## src/rtl/dout_packer_pkg.sv

```systemverilog
// Shared types and constants for the dout byte-to-word packer.
package dout_packer_pkg;

  localparam int WORD_BYTES  = 4;
  localparam int MAX_PKT_LEN = 256;
  localparam int LANE_W      = $clog2(WORD_BYTES);

  typedef enum logic {
    IDLE    = 1'b0,
    COLLECT = 1'b1
  } state_t;

  typedef struct packed {
    logic [31:0] data;
    logic [3:0]  keep;
    logic        last;
  } obuf_entry_t;

  // Lanes 0..lane valid, in first-byte-is-lane-0 order.
  function automatic logic [3:0] keep_upto(input logic [LANE_W-1:0] lane);
    logic [3:0] k;
    case (lane)
      2'd0:    k = 4'b0001;
      2'd1:    k = 4'b0011;
      2'd2:    k = 4'b0111;
      default: k = 4'b1111;
    endcase
    return k;
  endfunction

endpackage

```

## src/rtl/dout_packer_obuf.sv

```systemverilog
// Small synchronous FIFO of packed words with registered full/empty flags.
module dout_packer_obuf
  import dout_packer_pkg::*;
#(
  parameter int OBUF_DEPTH = 2
) (
  input  logic        clk,
  input  logic        rst_n,
  input  logic        push,
  input  obuf_entry_t push_entry,
  input  logic        pop,
  output obuf_entry_t head,
  output logic        full,
  output logic        empty
);

  localparam int PW = $clog2(OBUF_DEPTH);

  obuf_entry_t   mem_q [OBUF_DEPTH];
  obuf_entry_t   mem_d [OBUF_DEPTH];
  logic [PW-1:0] wr_ptr_q, wr_ptr_d;
  logic [PW-1:0] rd_ptr_q, rd_ptr_d;
  logic [PW:0]   count_q, count_d;
  logic          full_q, full_d;
  logic          empty_q, empty_d;
  logic          do_push, do_pop;

  always_comb begin
    do_push  = push & ~full_q;
    do_pop   = pop & ~empty_q;
    mem_d    = mem_q;
    wr_ptr_d = wr_ptr_q;
    rd_ptr_d = rd_ptr_q;
    count_d  = count_q;
    if (do_push) begin
      mem_d[wr_ptr_q] = push_entry;
      wr_ptr_d        = wr_ptr_q + PW'(1);
    end
    if (do_pop) rd_ptr_d = rd_ptr_q + PW'(1);
    case ({do_push, do_pop})
      2'b10:   count_d = count_q + (PW+1)'(1);
      2'b01:   count_d = count_q - (PW+1)'(1);
      default: count_d = count_q;
    endcase
    full_d  = (count_d == (PW+1)'(OBUF_DEPTH));
    empty_d = (count_d == '0);
  end

  always_ff @(posedge clk or negedge rst_n) begin
    if (!rst_n) begin
      for (int i = 0; i < OBUF_DEPTH; i++) mem_q[i] <= '0;
      wr_ptr_q <= '0;
      rd_ptr_q <= '0;
      count_q  <= '0;
      full_q   <= 1'b0;
      empty_q  <= 1'b1;
    end else begin
      mem_q    <= mem_d;
      wr_ptr_q <= wr_ptr_d;
      rd_ptr_q <= rd_ptr_d;
      count_q  <= count_d;
      full_q   <= full_d;
      empty_q  <= empty_d;
    end
  end

  // Head is read straight from storage flops; stale when empty.
  assign head  = mem_q[rd_ptr_q];
  assign full  = full_q;
  assign empty = empty_q;

endmodule

```

## src/rtl/dout_word_packer.sv

```systemverilog
// Packs a length-framed byte stream into 32-bit words with keep/last marking.
// Build option DOUT_PACKER_BIG_ENDIAN_EN places the first byte in bits [31:24].
module dout_word_packer
  import dout_packer_pkg::*;
#(
  parameter int OBUF_DEPTH = 2
) (
  input  logic        CLK,
  input  logic        RST_N,
  input  logic [7:0]  len_value,
  input  logic        len_en,
  output logic        len_rdy,
  input  logic [7:0]  src_value,
  input  logic        src_rdy,
  output logic        src_en,
  output logic [31:0] word_value,
  output logic [3:0]  word_keep,
  output logic        word_last,
  output logic        word_rdy,
  input  logic        word_en,
  output logic [15:0] pkt_count,
  output state_t      dbg_state
);

  // Every method is enable/ready: an enable fires only in a cycle where the
  // matching ready is high; enables seen while ready is low have no effect.

  state_t              state_q, state_d;
  logic [8:0]          remaining_q, remaining_d;
  logic [LANE_W-1:0]   lane_q, lane_d;
  logic [31:0]         hold_q, hold_d;
  logic [15:0]         pkt_count_q, pkt_count_d;
  logic [31:0]         word_le;
  logic [3:0]          keep_le;
  logic                last_byte;
  logic                push;
  obuf_entry_t         push_entry;
  obuf_entry_t         head;
  logic                obuf_full, obuf_empty;

  always_comb begin
    state_d     = state_q;
    remaining_d = remaining_q;
    lane_d      = lane_q;
    hold_d      = hold_q;
    pkt_count_d = pkt_count_q;
    len_rdy     = (state_q == IDLE);
    src_en      = 1'b0;
    push        = 1'b0;
    push_entry  = '0;
    last_byte   = (remaining_q == 9'd1);
    keep_le     = keep_upto(lane_q);
    word_le     = hold_q;
    word_le[{lane_q, 3'b000} +: 8] = src_value;

    case (state_q)
      IDLE: begin
        if (len_en) begin
          remaining_d = (len_value == 8'd0) ? 9'(MAX_PKT_LEN) : {1'b0, len_value};
          lane_d      = '0;
          state_d     = COLLECT;
        end
      end
      COLLECT: begin
        src_en = src_rdy & ~obuf_full;
        if (src_en) begin
          lane_d      = lane_q + LANE_W'(1);
          remaining_d = remaining_q - 9'd1;
          if (lane_q == LANE_W'(WORD_BYTES - 1) || last_byte) begin
            push   = 1'b1;
            hold_d = '0;
`ifdef DOUT_PACKER_BIG_ENDIAN_EN
            push_entry.data = {word_le[7:0], word_le[15:8], word_le[23:16], word_le[31:24]};
            push_entry.keep = {keep_le[0], keep_le[1], keep_le[2], keep_le[3]};
`else
            push_entry.data = word_le;
            push_entry.keep = keep_le;
`endif
            push_entry.last = last_byte;
          end else begin
            hold_d = word_le;
          end
          if (last_byte) begin
            pkt_count_d = pkt_count_q + 16'd1;
            state_d     = IDLE;
          end
        end
      end
      default: state_d = IDLE;
    endcase
  end

  always_ff @(posedge CLK or negedge RST_N) begin
    if (!RST_N) begin
      state_q     <= IDLE;
      remaining_q <= '0;
      lane_q      <= '0;
      hold_q      <= '0;
      pkt_count_q <= '0;
    end else begin
      state_q     <= state_d;
      remaining_q <= remaining_d;
      lane_q      <= lane_d;
      hold_q      <= hold_d;
      pkt_count_q <= pkt_count_d;
    end
  end

  dout_packer_obuf #(
    .OBUF_DEPTH (OBUF_DEPTH)
  ) u_obuf (
    .clk        (CLK),
    .rst_n      (RST_N),
    .push       (push),
    .push_entry (push_entry),
    .pop        (word_en),
    .head       (head),
    .full       (obuf_full),
    .empty      (obuf_empty)
  );

  assign word_value = head.data;
  assign word_keep  = head.keep;
  assign word_last  = head.last;
  assign word_rdy   = ~obuf_empty;
  assign pkt_count  = pkt_count_q;
  assign dbg_state  = state_q;

endmodule

```

## config.mk

```make
export PLATFORM = asap7
export DESIGN_NAME = dout_word_packer
export DESIGN_NICKNAME = d
export VERILOG_FILES = /design/src/rtl/dout_packer_pkg.sv /design/src/rtl/dout_packer_obuf.sv /design/src/rtl/dout_word_packer.sv
export SDC_FILE = /design/constraint.sdc
export NUM_CORES = 1
export LEC_CHECK = 0
export ABC_AREA = 1
export BUFFER_PORTS_ARGS = -buffer_cell BUFx2_ASAP7_75t_R
export CAP_MARGIN = 20
export CORE_MARGIN = 1
export CORE_UTILIZATION = 60
export CORNER = WC
export CTS_CLUSTER_SIZE = 10
export DETAILED_ROUTE_END_ITERATION = 10
export PLACE_DENSITY_LB_ADDON = 0.08
export SYNTH_ARGS = -nofsm -noshare
export SYNTH_HDL_FRONTEND = slang
export SYNTH_SLANG_ARGS = --single-unit
```

## constraint.sdc

```tcl
# times in ps, capacitances in fF
create_clock -name CLK -period 566 [get_ports CLK]
set_input_delay 113.2 -clock CLK [delete_from_list [all_inputs] [get_ports CLK]]
set_output_delay 113.2 -clock CLK [all_outputs]
set_load 3 [all_outputs]
```

## Word level (Yosys, flattened, before mapping)

Cells that the tools add are included.

| storage, ports and cells | value |
|---|---|
| input bits | 21 |
| output and inout bits | 57 |
| word-level logic and storage cells | 82 |
| register bits after elaboration | 140 |

| cells by class | value |
|---|---|
| eq/ne operators | 9 |
| magnitude comparators | 3 |
| shift-type cells | 2 |
| muxes and demuxes | 28 |
| bitwise gates (word level) | 8 |
| add/sub/neg operators | 8 |
| reduce and logical (&&, ||, !) cells | 8 |

Operators with widths:

| operator | count |
|---|---|
| $mux W37 | 7 |
| $bwmux W74 | 1 |
| $demux W37 S1 | 1 |
| $bwmux W32 | 1 |
| $mux W32 | 1 |
| $shift A8 B7 Y32 const A | 1 |
| $shiftx A8 B7 Y32 | 1 |
| $mux W9 | 3 |
| $pmux W9 S2 | 1 |
| $add A16 B1 Y16 const B | 1 |
| $pmux W4 S3 | 1 |
| $eq A9 B1 Y1 const B | 1 |
| $sub A9 B1 Y9 const B | 1 |
| $eq A2 B2 Y1 const B | 4 |
| $logic_not A8 Y1 | 1 |
| $pmux W2 S2 | 2 |
| $mux W1 | 7 |
| $neg A5 Y7 | 1 |
| $add A2 B1 Y2 const B | 2 |
| $eq A2 B1 Y1 const B | 2 |
| $ge A2 B2 Y1 const B | 2 |
| $logic_not A2 Y1 | 2 |
| $mux W2 | 2 |
| $not A1 Y2 | 2 |
| 12 further kinds | 18 |

## Logic depth before layout (Yosys ltp)

Gate-level depths: netlist of run 1.

| logic depth | value |
|---|---|
| depth in word-level cells | 9 |
| mapped depth | 9 |
| mapped depth without buffers | 9 |

## Cells and area by module

Synthesis of run 1 repeated with hierarchy kept, for this count alone.

| unflattened totals | value |
|---|---|
| cells, all modules | 779 |
| area total of the unflattened synthesis | 112.426 um^2 |

Modules (own cells, without submodules):

| module | area an instance (um^2) | instances | sequential area each (um^2) | cells each |
|---|---|---|---|---|
| dout_packer_obuf | 57.737 | 1 | 30.326 | 395 |
| dout_word_packer | 54.690 | 1 | 22.745 | 384 |

## Worst setup path after synthesis of run 1

No wires, ideal clock.

| timing path | value |
|---|---|
| path type | register to register |
| from | reg state_q, in the netlist dbg_state |
| to | reg lane_q[0] |
| stages on the path, launching flop included | 9 |
| slack | 125.3 ps |
| buffers on the path | 3 |
| setup time | 34.8 ps |
| required time | 531.2 ps |
| arrival | 405.9 ps |
| clock period less this slack | 440.7 ps |
| path through | DFFASRHQNx1 BUFx6f INVx3 AND3x4 BUFx6f AO21x1 BUFx3 AND3x1 AO21x1 |

| on the way | value |
|---|---|
| longest elaborated chain between the ends | 3 |
| elaborated cells on any way between the ends | 5 |
| those cells by class | 2 x eq/ne; 1 x mux; 1 x bitwise; 1 x reduce/logical |

Ends and longest elaborated chain:

| element | RTL line | RTL |
|---|---|---|
| start, declared | dout_word_packer.sv:28 | `state_t state_q, state_d;` |
| start signal, assigned | dout_word_packer.sv:101 | `state_q <= state_d;` |
| $not A1 Y1 | - |  |
| $ne A2 B2 Y1 (no source line) | - |  |
| $reduce_and A2 Y1 (no source line) | - |  |
| end signal, assigned | dout_word_packer.sv:103 | `lane_q <= lane_d;` |
| end, declared | dout_word_packer.sv:30 | `logic [LANE_W-1:0] lane_q, lane_d;` |

Parallel ways exist; a longest one is shown, timed or not.
A chain may end at the register's enable or synchronous reset.

## Final worst setup path of run 1

| timing path | value |
|---|---|
| from | reg u_obuf.rd_ptr_q |
| to | out word_value[7] |

| on the way | value |
|---|---|
| longest elaborated chain between the ends | 4 |

Ends and longest elaborated chain:

| element | RTL line | RTL |
|---|---|---|
| start, declared | dout_packer_obuf.sv:22 | `logic [PW-1:0] rd_ptr_q, rd_ptr_d;` |
| start signal, assigned | dout_packer_obuf.sv:60 | `rd_ptr_q <= rd_ptr_d;` |
| $not A1 Y2 (implied by the code) | dout_packer_obuf.sv:68 | `assign head = mem_q[rd_ptr_q];` |
| $mux W37 (implied by the code) (3 in series) | dout_packer_obuf.sv:68 |  |
| end, declared | dout_word_packer.sv:16 | `output logic [31:0] word_value,` |

No other way between the ends. The select of a mux whose other input is x is not followed.

==> metrics, run 1 <==
sequential-to-total area share from yosys stat=47.9%; number of synthesized register bits=140; Post-Place Worst Slack=just over 70 ps; First-pass DRT Iterations=4; TritonCTS clock tree=built; Worst-path clk slew=22 ps; CTS root buf=BUFx4; vias in the first global route=6878; RR Endpoint=u_obuf.mem_q[49]; Pwr Total=1.18 mW; Reg2Reg Depth=8; fin crit share=94.7%; critical path's slowest cell=DFFASRHQNx1; CTS buffer count=17; synth unique cells=35; Reg2Reg Setup Slack=roughly 58 ps; die area=between 200 and 250 µm²; drt initial violations=167; CP Capture Type=primary output; Row Count=50; WP data arrival=roughly 420 ps; final hold violation count=0; Worst path max stage delay=around 92 ps; leakage power total=about 1200 nW; VDD IR-drop max=3.57 mV; Hold Buf Count CTS=0; Crit Path Class=reg -> out; H-tree levels=4; DRC=0; gr usage total=10.5%; final setup fails=0; cell area power density=~9400 mW/mm²; HPWL after DPL=1440 µm; post-synthesis simple-gate area fraction=17.5%; remaining antenna violation count=0; share of cells above drive strength 1=a little under a quarter; Tightest Pin Transition=249 ps; Max FO, Critical Path=58; relative slew slack=22.1%; unrepaired setup endpoints after global routing=false; Syn Area/Cell=0.140 µm²; Slew Limit Fails=0; hold slack=17.5 ps; antenna cells=0; Adder-Cell Fraction of Synth Area=0%; Yosys Warn Count=1; CTS Buffer Depth=2; critical path required time=about 450 ps; post-route cell area=between 100 and 150 µm²; crit start category=flip-flop; commonest cells after routing, fill and taps aside=DFFASRHQNx1, TIEHIx1, AO21x1; pin count of the biggest net entering global routing=95; max cap viols=0; Initial Util=60.6%; placed instance area=~120 µm²; post-synthesis xor/xnor area fraction=1.88%; Die W=15.6 µm; outcome=finished, final reports clean; core box area=183 µm²; Die Y=15.6 µm; worst setup margin=30.2 ps; DRT Wirelength=2050 µm; nets@finish=990; clock net sink count=between 100 and 150; Vias=7465; first-pass GRT wire length=about 3400 µm; Max Clk Rate=about 1900 MHz; RR Startpoint=remaining_q[1]; RePlAce Congestion=roughly 0.58; port bufs=77; I/O Pins=78; CP endpoint=word_value[7]; Area growth syn-to-layout=13.0%; Min-Delay Path Class=in -> async; skew final=7.90 ps; Critical Path Start=u_obuf.rd_ptr_q; grt ovf=0; combinational family with the most area after synthesis=compound AO/OA/AOI/OAI gates; CP Cell Sequence=BUFx6f, NOR2x1, AO21x1, BUFx2; Avg Vias per Cell=6.90; Final Critical Period=536 ps; Synth Instances=just under 800; drt wl/cell=1.90 µm; latest clock arrival within the worst-skew pair=123 ps; Synth Cell Area=111 µm²; setup TNS=0 ps; compound-gate portion of the synthesized area=21.8%
## report_power, final
group	switching [mW]	internal, mW
Clock	0.0855	0.137
Sequential	0.0681	0.357
Combinational	0.283	0.248
## sequential cells by signal (all words and copies together), names as in the netlist
register,flops
remaining_q,9
u_obuf.wr_ptr_q,1
u_obuf.count_q,2
u_obuf.full,1
dbg_state,1
hold_q,32
u_obuf.mem_q,74
pkt_count,16
lane_q,2
u_obuf.empty,1
u_obuf.rd_ptr_q,1
## worst min path at each step
stage,slack (ps),start,end,depth (start not counted)
floorplan,70,RST_N,u_obuf.empty,0
global placement,83,u_obuf.mem_q[37],u_obuf.mem_q[37],1
detailed placement,84,u_obuf.mem_q[37],u_obuf.mem_q[37],1
CTS,25,len_value[5],remaining_q[5],3
global route,22,len_value[5],remaining_q[5],3
finish,17,RST_N,u_obuf.mem_q[69],1
## per-layer routing
layer / up-vias / wire (µm) / GRT usage, %
M1: 2772 / - / -
M2: 4080 / 736 / 24.9
M3: 549 / 1020 / 21.1
M4: 64 / 234 / 2.79
M5: 0 / 61 / 2.73
M6: 0 / 0 / 0
M7: - / 0 / 0
## cells by family after synthesis
group | after synthesis
AND/OR/NAND/NOR | 205
AO/OA/AOI/OAI | 244
XOR/XNOR | 13
flip-flops | 140
buffers and inverters | 189
other | 1
## timing repair
action / 4_1_cts / 5_1_grt
resized for setup: 0 / 1
setup endpoints to repair: 0 / 6
setup buffers: 0 / 0
## cell usage after synthesis
library cell,count,area (µm²)
XNOR2x2,1,0.160
NAND2x2,2,0.292
NAND2x1,25,2.19
OR3x1,2,0.175
BUFx12f,5,1.31
NOR2x2,4,0.583
BUFx4f,1,0.117
OAI21x1,11,1.28
DFFASRHQNx1,140,53.1
INVx1,109,4.77
AO21x1,124,10.8
AOI21x1,8,0.933
OR4x1,1,0.102
BUFx6f,5,0.729
OAI22x1,7,1.02
AND4x1,3,0.306
XOR2x2,12,1.92
OA21x2,59,6.02
BUFx3,7,0.612
AO32x1,32,3.73
AND3x4,1,0.204
INVx2,4,0.233
BUFx2,56,4.08
NOR3x1,3,0.481
TIEHIx1,1,0.0437
OA211x2,1,0.117
NOR2x1,117,10.2
AO22x1,2,0.262
NAND3x1,7,1.12
AND3x1,19,1.66
NAND3x2,1,0.292
OR2x2,1,0.0875
INVx3,2,0.146
AND2x2,18,1.57
AND5x1,1,0.117
## final cells by class
cell class / instances / area (µm²)
Clock buffer: 29 / 4.90
Clock inverter: 3 / 0.248
Fill cell: 965 / 57.8
Inverter: 115 / 5.15
Multi-Input combinational cell: 462 / 45.7
Sequential cell: 140 / 53.1
Tap cell: 100 / 2.92
Tie cell: 140 / 6.12
Timing Repair Buffer: 93 / 7.10
## critical path, delay by kind of cell (launching register included)
kind	cells	cell delay [ps]
AND/OR/NAND/NOR	1	37
buffers and inverters	2	117
AO/OA/AOI/OAI	1	39
flip-flops	1	92
## stage by stage
| stage | util, % | std cells |
|---|---|---|
| finish | 68.4 | 1082 |
| global route | 68.4 | 1082 |
| CTS | 68.4 | 1082 |
| detailed placement | 65.6 | 1050 |
| global placement | 65.6 | 1050 |
| floorplan | - | 931 |
Note: power is estimated with default switching activity, not from simulation.
==> run 2: changes to the inputs <==
==> constraint.sdc (replaced) <==
# times in ps, capacitances in fF
create_clock -name CLK -period 566 [get_ports CLK]
set_input_delay 56.6 -clock CLK [delete_from_list [all_inputs] [get_ports CLK]]
set_output_delay 56.6 -clock CLK [all_outputs]
set_load 3 [all_outputs]
==> run 2 against run 1 <==
Effect of this change:
- non-clock buffer count grew 17
- final cell count is 1.5% higher
- cell area increased by 0.97%
- clock power about the same
- largest cell class unchanged
- count of clock-buffer cells in the layout decreased by 6
- sequential share of layout area is 0.41 points lower
- worst hold slack worse by 3.6 ps
- sequential cell count unchanged
- sequential power about the same
- first-iteration DRC count up 38%
- critical path type unchanged
- die area unchanged
- register-to-register slack is essentially flat
==> metrics, run 2 (synthesis gave the netlist of run 1 again) <==
outcome=finished, final reports clean; relative slew slack=37.6% (+15 points); drt initial violations=231 (+38%); max cap viols=0 (unchanged); CTS Buffer Depth=2 (unchanged); leakage power total=1180 nW (+1.4%); largest reg by FF count=u_obuf.mem_q; postcts setup bufs=0 (unchanged); Vias=7487 (+0.29%); max reg flops=74 (unchanged); Area growth syn-to-layout=14.1%; Slew Limit Fails=0 (unchanged); Comb pwr share=45.0% (about the same); drt wl/cell=1.91 µm (+0.89%); most frequent CP cell=BUFx2; Die W=15.6 µm (unchanged); vias in the first global route=6928 (+0.73%); Critical Path Start=u_obuf.rd_ptr_q; Inst Count DP=1051 (+0.095%); first-pass GRT wire length=3370 µm (+0.18%); port bufs=77 (unchanged); WP data arrival=452 ps (+29 ps); Reg2Reg Depth=7 (-1); Post-Place Worst Slack=73.3 ps (+2.79 ps); cell area power density=9340 mW/mm² (-0.87%); non-filler instance count after layout=1098 (+1.5%); antenna cells=0 (unchanged); Min-Delay Path Class=in -> reg; Hold Crit Depth=3; die area=243 µm² (unchanged); hold slack=13.9 ps (-3.60 ps); HPWL after DPL=1440 µm (+0.17%); critical path required time=509 ps (+57 ps); fin crit share=89.8% (-4.8 points); Worst path max stage delay=104 ps (+12 ps); hold worst-path end=u_obuf.rd_ptr_q; HP Start=word_en; Crit Path Class=reg -> out; Reg2Reg Setup Slack=59 ps (about the same); clock net sink count=140 (unchanged); worst setup margin=57.6 ps (+27.4 ps); final setup fails=0 (unchanged); skew final=9.16 ps (+1.26 ps); CTS root buf=BUFx4; setup TNS=0 ps (unchanged); CTS buffer count=17 (unchanged); latest clock arrival within the worst-skew pair=125 ps (+2 ps); Max FO, Critical Path=28 (-52%); Avg Vias per Cell=6.82 (-1.2%); H-tree levels=4 (unchanged); crit start category=flip-flop; Int Pwr=0.738 mW (-0.57%); switching power=0.442 mW (+1.2%); share of cells above drive strength 1=24.7% (+1.2 points); Crit path buffers/inverters=2 (unchanged); placed instance area=120 µm² (about the same); Seq pwr share=36.2% (about the same); nets@finish=1007 (+1.7%); gr usage total=10.6% (+0.15 points); Initial Util=60.6% (unchanged); Row Count=50 (unchanged); Clk network pwr share=18.7% (-0.2 points); DRT Wirelength=2100 µm (+2.4%); grt ovf=0 (unchanged); RePlAce Congestion=0.566 (-2.1%); Worst-path clk slew=22 ps (about the same); final hold violation count=0 (unchanged); TritonCTS clock tree=built; post-route cell area=126 µm² (+0.97%); DRC=0 (unchanged); Hold Buf Count CTS=16 (+16); VDD IR-drop max=2.84 mV (-20%); Max Clk Rate=1970 MHz (+5.4%); critical path's slowest cell=BUFx2; pin count of the biggest net entering global routing=80 (-16%); Tightest Pin Transition=200 ps (-49.6 ps); commonest cells after routing, fill and taps aside=DFFASRHQNx1, TIEHIx1, AO21x1; switching share of power=37.4% (+0.41 points); CP Capture Type=primary output; Final Critical Period=508 ps (-27.4 ps); CP Cell Sequence=BUFx2, NOR2x1, AO21x1, BUFx2; RR Startpoint=dbg_state; delay-heaviest family, CP=buffers and inverters; core box area=183 µm² (unchanged); remaining antenna violation count=0 (unchanged); Die Y=15.6 µm (unchanged); I/O Pins=78 (unchanged); RR Endpoint=u_obuf.mem_q[62]; unrepaired setup endpoints after global routing=false; First-pass DRT Iterations=3 (-1)
run 2: changes by cell type in the layout (fill, tap and decap cells not counted):
cell,before,now
BUFx2,94,105
BUFx8,0,2
INVx4,0,3
INVx3,4,6
BUFx10,21,20
BUFx6f,3,2
run 2: worst max path at each step:
stage	to	depth (start not counted)	slack, ps
after floorplan	lane_q[0]	8	125
after global placement	u_obuf.mem_q[3]	8	80
after detailed placement	u_obuf.mem_q[2]	8	73
after CTS	word_value[29]	4	55
after global routing	word_value[29]	4	34
final	word_value[29]	4	58
run 2: layer usage:
| metal | wire [µm] | vias up | share of wire (%) | global-route usage (%) |
|---|---|---|---|---|
| M4 | 205 | 60 | 9.8 | 3.41 |
| M5 | 46 | 0 | 2.2 | 2.39 |
| M7 | 0 | - | 0 | 0 |
| M3 | 1090 | 450 | 52 | 22.4 |
| M6 | 0 | 0 | 0 | 0 |
| M2 | 756 | 4172 | 36 | 23.9 |
| M1 | - | 2805 | - | - |
run 2: layout make-up:
type                            count  area (µm²)
Clock buffer                       23        4.43
Inverter                          115        5.15
Fill cell                         993        56.5
Timing Repair Buffer              110        8.37
Clock inverter                      8       0.656
Multi-Input combinational cell    462        45.7
Sequential cell                   140        53.1
Tap cell                          100        2.92
Tie cell                          140        6.12
run 2: metrics by stage:
stage,utilization [%],total power [mW]
finish,69.1,1.18
detailed placement,65.6,0.960
global placement,65.6,0.951
global route,69.1,1.22
CTS,69.1,1.18
floorplan,-,0.894
run 2: power groups by stage:
stage / combinational (mW) / sequential (mW) / clock [mW]
2_1_floorplan: 0.472 / 0.422 / 0
3_3_place_gp: 0.521 / 0.430 / 0
3_5_place_dp: 0.528 / 0.432 / 0
4_1_cts: 0.532 / 0.428 / 0.223
5_1_grt: 0.558 / 0.434 / 0.231
6_report: 0.532 / 0.428 / 0.221
run 2: worst reg2reg max path: stages, from the launching register on:
cell and delay [ps]:
DFFASRHQNx1 107, INVx3 44, AND3x4 71, BUFx2 98
OA21x2 57, OA21x2 33, AND2x2 33, AO21x1 30
==> run 3: changes to the inputs <==
--- a/config.mk
+++ b/config.mk
@@ -14,6 +14,7 @@
 export CTS_CLUSTER_SIZE = 10
 export DETAILED_ROUTE_END_ITERATION = 10
 export PLACE_DENSITY_LB_ADDON = 0.08
+export RECOVER_POWER = 100
 export SYNTH_ARGS = -nofsm -noshare
 export SYNTH_HDL_FRONTEND = slang
 export SYNTH_SLANG_ARGS = --single-unit
==> run 3 against run 2 <==
Effect of this change:
- the flow now finishes with violations (max-slew violations)
- sequential power about the same
- clock power about the same
- via count about the same
- critical path depth up 3
- core utilization down 0.23 points
- register-to-register slack worse by 18 ps
- worst setup slack worse by 17 ps
- die area unchanged
- maximum frequency down 3.2%
- sequential share of layout area up 0.14 points
- sequential cell count unchanged
- critical path type is now reg -> reg
==> metrics, run 3 (synthesis gave the netlist of run 1 again) <==
CP Depth=7 (+3); grt ovf=0 (unchanged); first-pass GRT wire length=3370 µm (unchanged); drt wl/cell=1.91 µm (unchanged); nets@finish=1007 (unchanged); vias in the first global route=6928 (unchanged); placed instance area=120 µm² (unchanged); max cap viols=0 (unchanged); gr usage total=10.6% (unchanged); Slew Limit Fails=80 (+80); non-filler instance count after layout=1098 (unchanged); CTS root buf=BUFx4; fin crit share=92.8% (+3.0 points); I/O Pins=78 (unchanged); pin count of the biggest net entering global routing=80 (unchanged); failing checks=max-slew violations; Pwr Total=1.18 mW (about the same); Row Count=50 (unchanged); DRT Wirelength=2100 µm (unchanged); clock net sink count=140 (unchanged); H-tree levels=4 (unchanged); HPWL after DPL=1440 µm (unchanged); post-route cell area=126 µm² (-0.33%); critical path's slowest cell=DFFASRHQNx1; Avg Vias per Cell=6.81 (about the same); Die W=15.6 µm (unchanged); TritonCTS clock tree=built; Max Clk Rate=1900 MHz (-3.2%); Die Y=15.6 µm (unchanged); core box area=183 µm² (unchanged); final setup fails=0 (unchanged); most frequent CP cell=NOR2x1; Critical Path Start=remaining_q[2]; RR Endpoint=pkt_count[7]; CP Capture Type=flip-flop; worst setup margin=40.6 ps (-17.0 ps); VDD IR-drop max=2.84 mV (about the same); Final Core Density=68.9% (-0.23 points); CTS buffer count=17 (unchanged); relative slew slack=-64.7% (-100 points); RR Startpoint=remaining_q[2]; Crit Path Class=reg -> reg; share of cells above drive strength 1=24.2% (-0.50 points); Max FO, Critical Path=9 (-68%); critical path required time=658 ps (+148 ps); Post-Place Worst Slack=73.3 ps (unchanged); Tightest Pin Transition=527 ps (+328 ps); final hold violation count=0 (unchanged); DRC=0 (unchanged); CP Cell Sequence=NAND2x1, INVx1, NAND3x2, NOR2x1, NAND2x2, NOR2x1, XOR2x2; remaining antenna violation count=0 (unchanged); CTS Buffer Depth=2 (unchanged); hold slack=13.8 ps (-0.104 ps); Worst path max stage delay=110 ps (+6 ps); First-pass DRT Iterations=3 (unchanged); RePlAce Congestion=0.566 (unchanged); Vias=7481 (-0.080%); skew final=8.97 ps (-0.183 ps); leakage power total=1170 nW (-0.91%); Crit path buffers/inverters=1 (-1); delay-heaviest family, CP=simple AND/OR/NAND/NOR gates; antenna cells=0 (unchanged); port bufs=77 (unchanged); latest clock arrival within the worst-skew pair=125 ps (about the same); crit start category=flip-flop; Min-Delay Path Class=in -> reg; WP data arrival=617 ps (+165 ps); Worst-path clk slew=23 ps (about the same); Inst Count DP=1051 (unchanged); largest reg by FF count=u_obuf.mem_q; Initial Util=60.6% (unchanged); die area=243 µm² (unchanged); outcome=finished, violations left; cell area power density=9370 mW/mm² (+0.27%); Reg2Reg Setup Slack=41 ps (-18 ps); Area growth syn-to-layout=13.7%; Reg2Reg Depth=7 (unchanged); commonest cells after routing, fill and taps aside=DFFASRHQNx1, TIEHIx1, AO21x1; CP endpoint=pkt_count[7]; max reg flops=74 (unchanged); setup TNS=0 ps (unchanged); unrepaired setup endpoints after global routing=false; drt initial violations=246 (+6.5%); Final Critical Period=525 ps (+17.0 ps)
run 3: cell types whose count changed in the layout (fill, tap and decap cells not counted):
cell	before	now
BUFx6f	2	0
BUFx2	105	108
NOR2x1	117	119
BUFx8	2	1
INVx1	109	112
NOR2x2	4	2
INVx3	6	5
INVx2	4	2
run 3: final cells by class:
| cell class | instances | area, µm² |
|---|---|---|
| Multi-Input combinational cell | 462 | 45.6 |
| Tap cell | 100 | 2.92 |
| Clock buffer | 23 | 4.43 |
| Timing Repair Buffer | 110 | 8.12 |
| Tie cell | 140 | 6.12 |
| Fill cell | 1001 | 57.0 |
| Sequential cell | 140 | 53.1 |
| Clock inverter | 8 | 0.656 |
| Inverter | 115 | 5.09 |
run 3: worst min-delay path, cell delays in order:
cell and delay, ps:
BUFx2 23, AND2x2 37, XNOR2x2 42
run 3: what timing repair did:
item / 4_1_cts / 5_1_grt
setup buffers: 0 / 0
hold buffers: 16 / 0
endpoints found under the hold margin: 89 / 0
run 3: routing by layer:
metal	part of all wire, %	up-vias	track usage, %	wire (µm)
M1	-	2805	-	-
M2	36	4166	23.9	755
M3	52	451	22.4	1090
M4	9.8	59	3.41	206
M5	2.2	0	2.39	47
M6	0	0	0	0
M7	0	-	0	0
run 3: worst min path at each step:
stage / from / end / slack (ps) / depth (start not counted)
global route: word_en / u_obuf.rd_ptr_q / 6 / 3
CTS: word_en / u_obuf.rd_ptr_q / 10 / 3
global placement: u_obuf.mem_q[37] / u_obuf.mem_q[37] / 84 / 1
finish: word_en / u_obuf.rd_ptr_q / 14 / 3
detailed placement: u_obuf.mem_q[37] / u_obuf.mem_q[37] / 86 / 1
floorplan: RST_N / u_obuf.empty / 14 / 0
run 3: power breakdown:
part	total, mW	internal, mW	switching [mW]
Clock	0.222	0.131	0.0901
Combinational	0.531	0.249	0.281
Sequential	0.428	0.357	0.0705
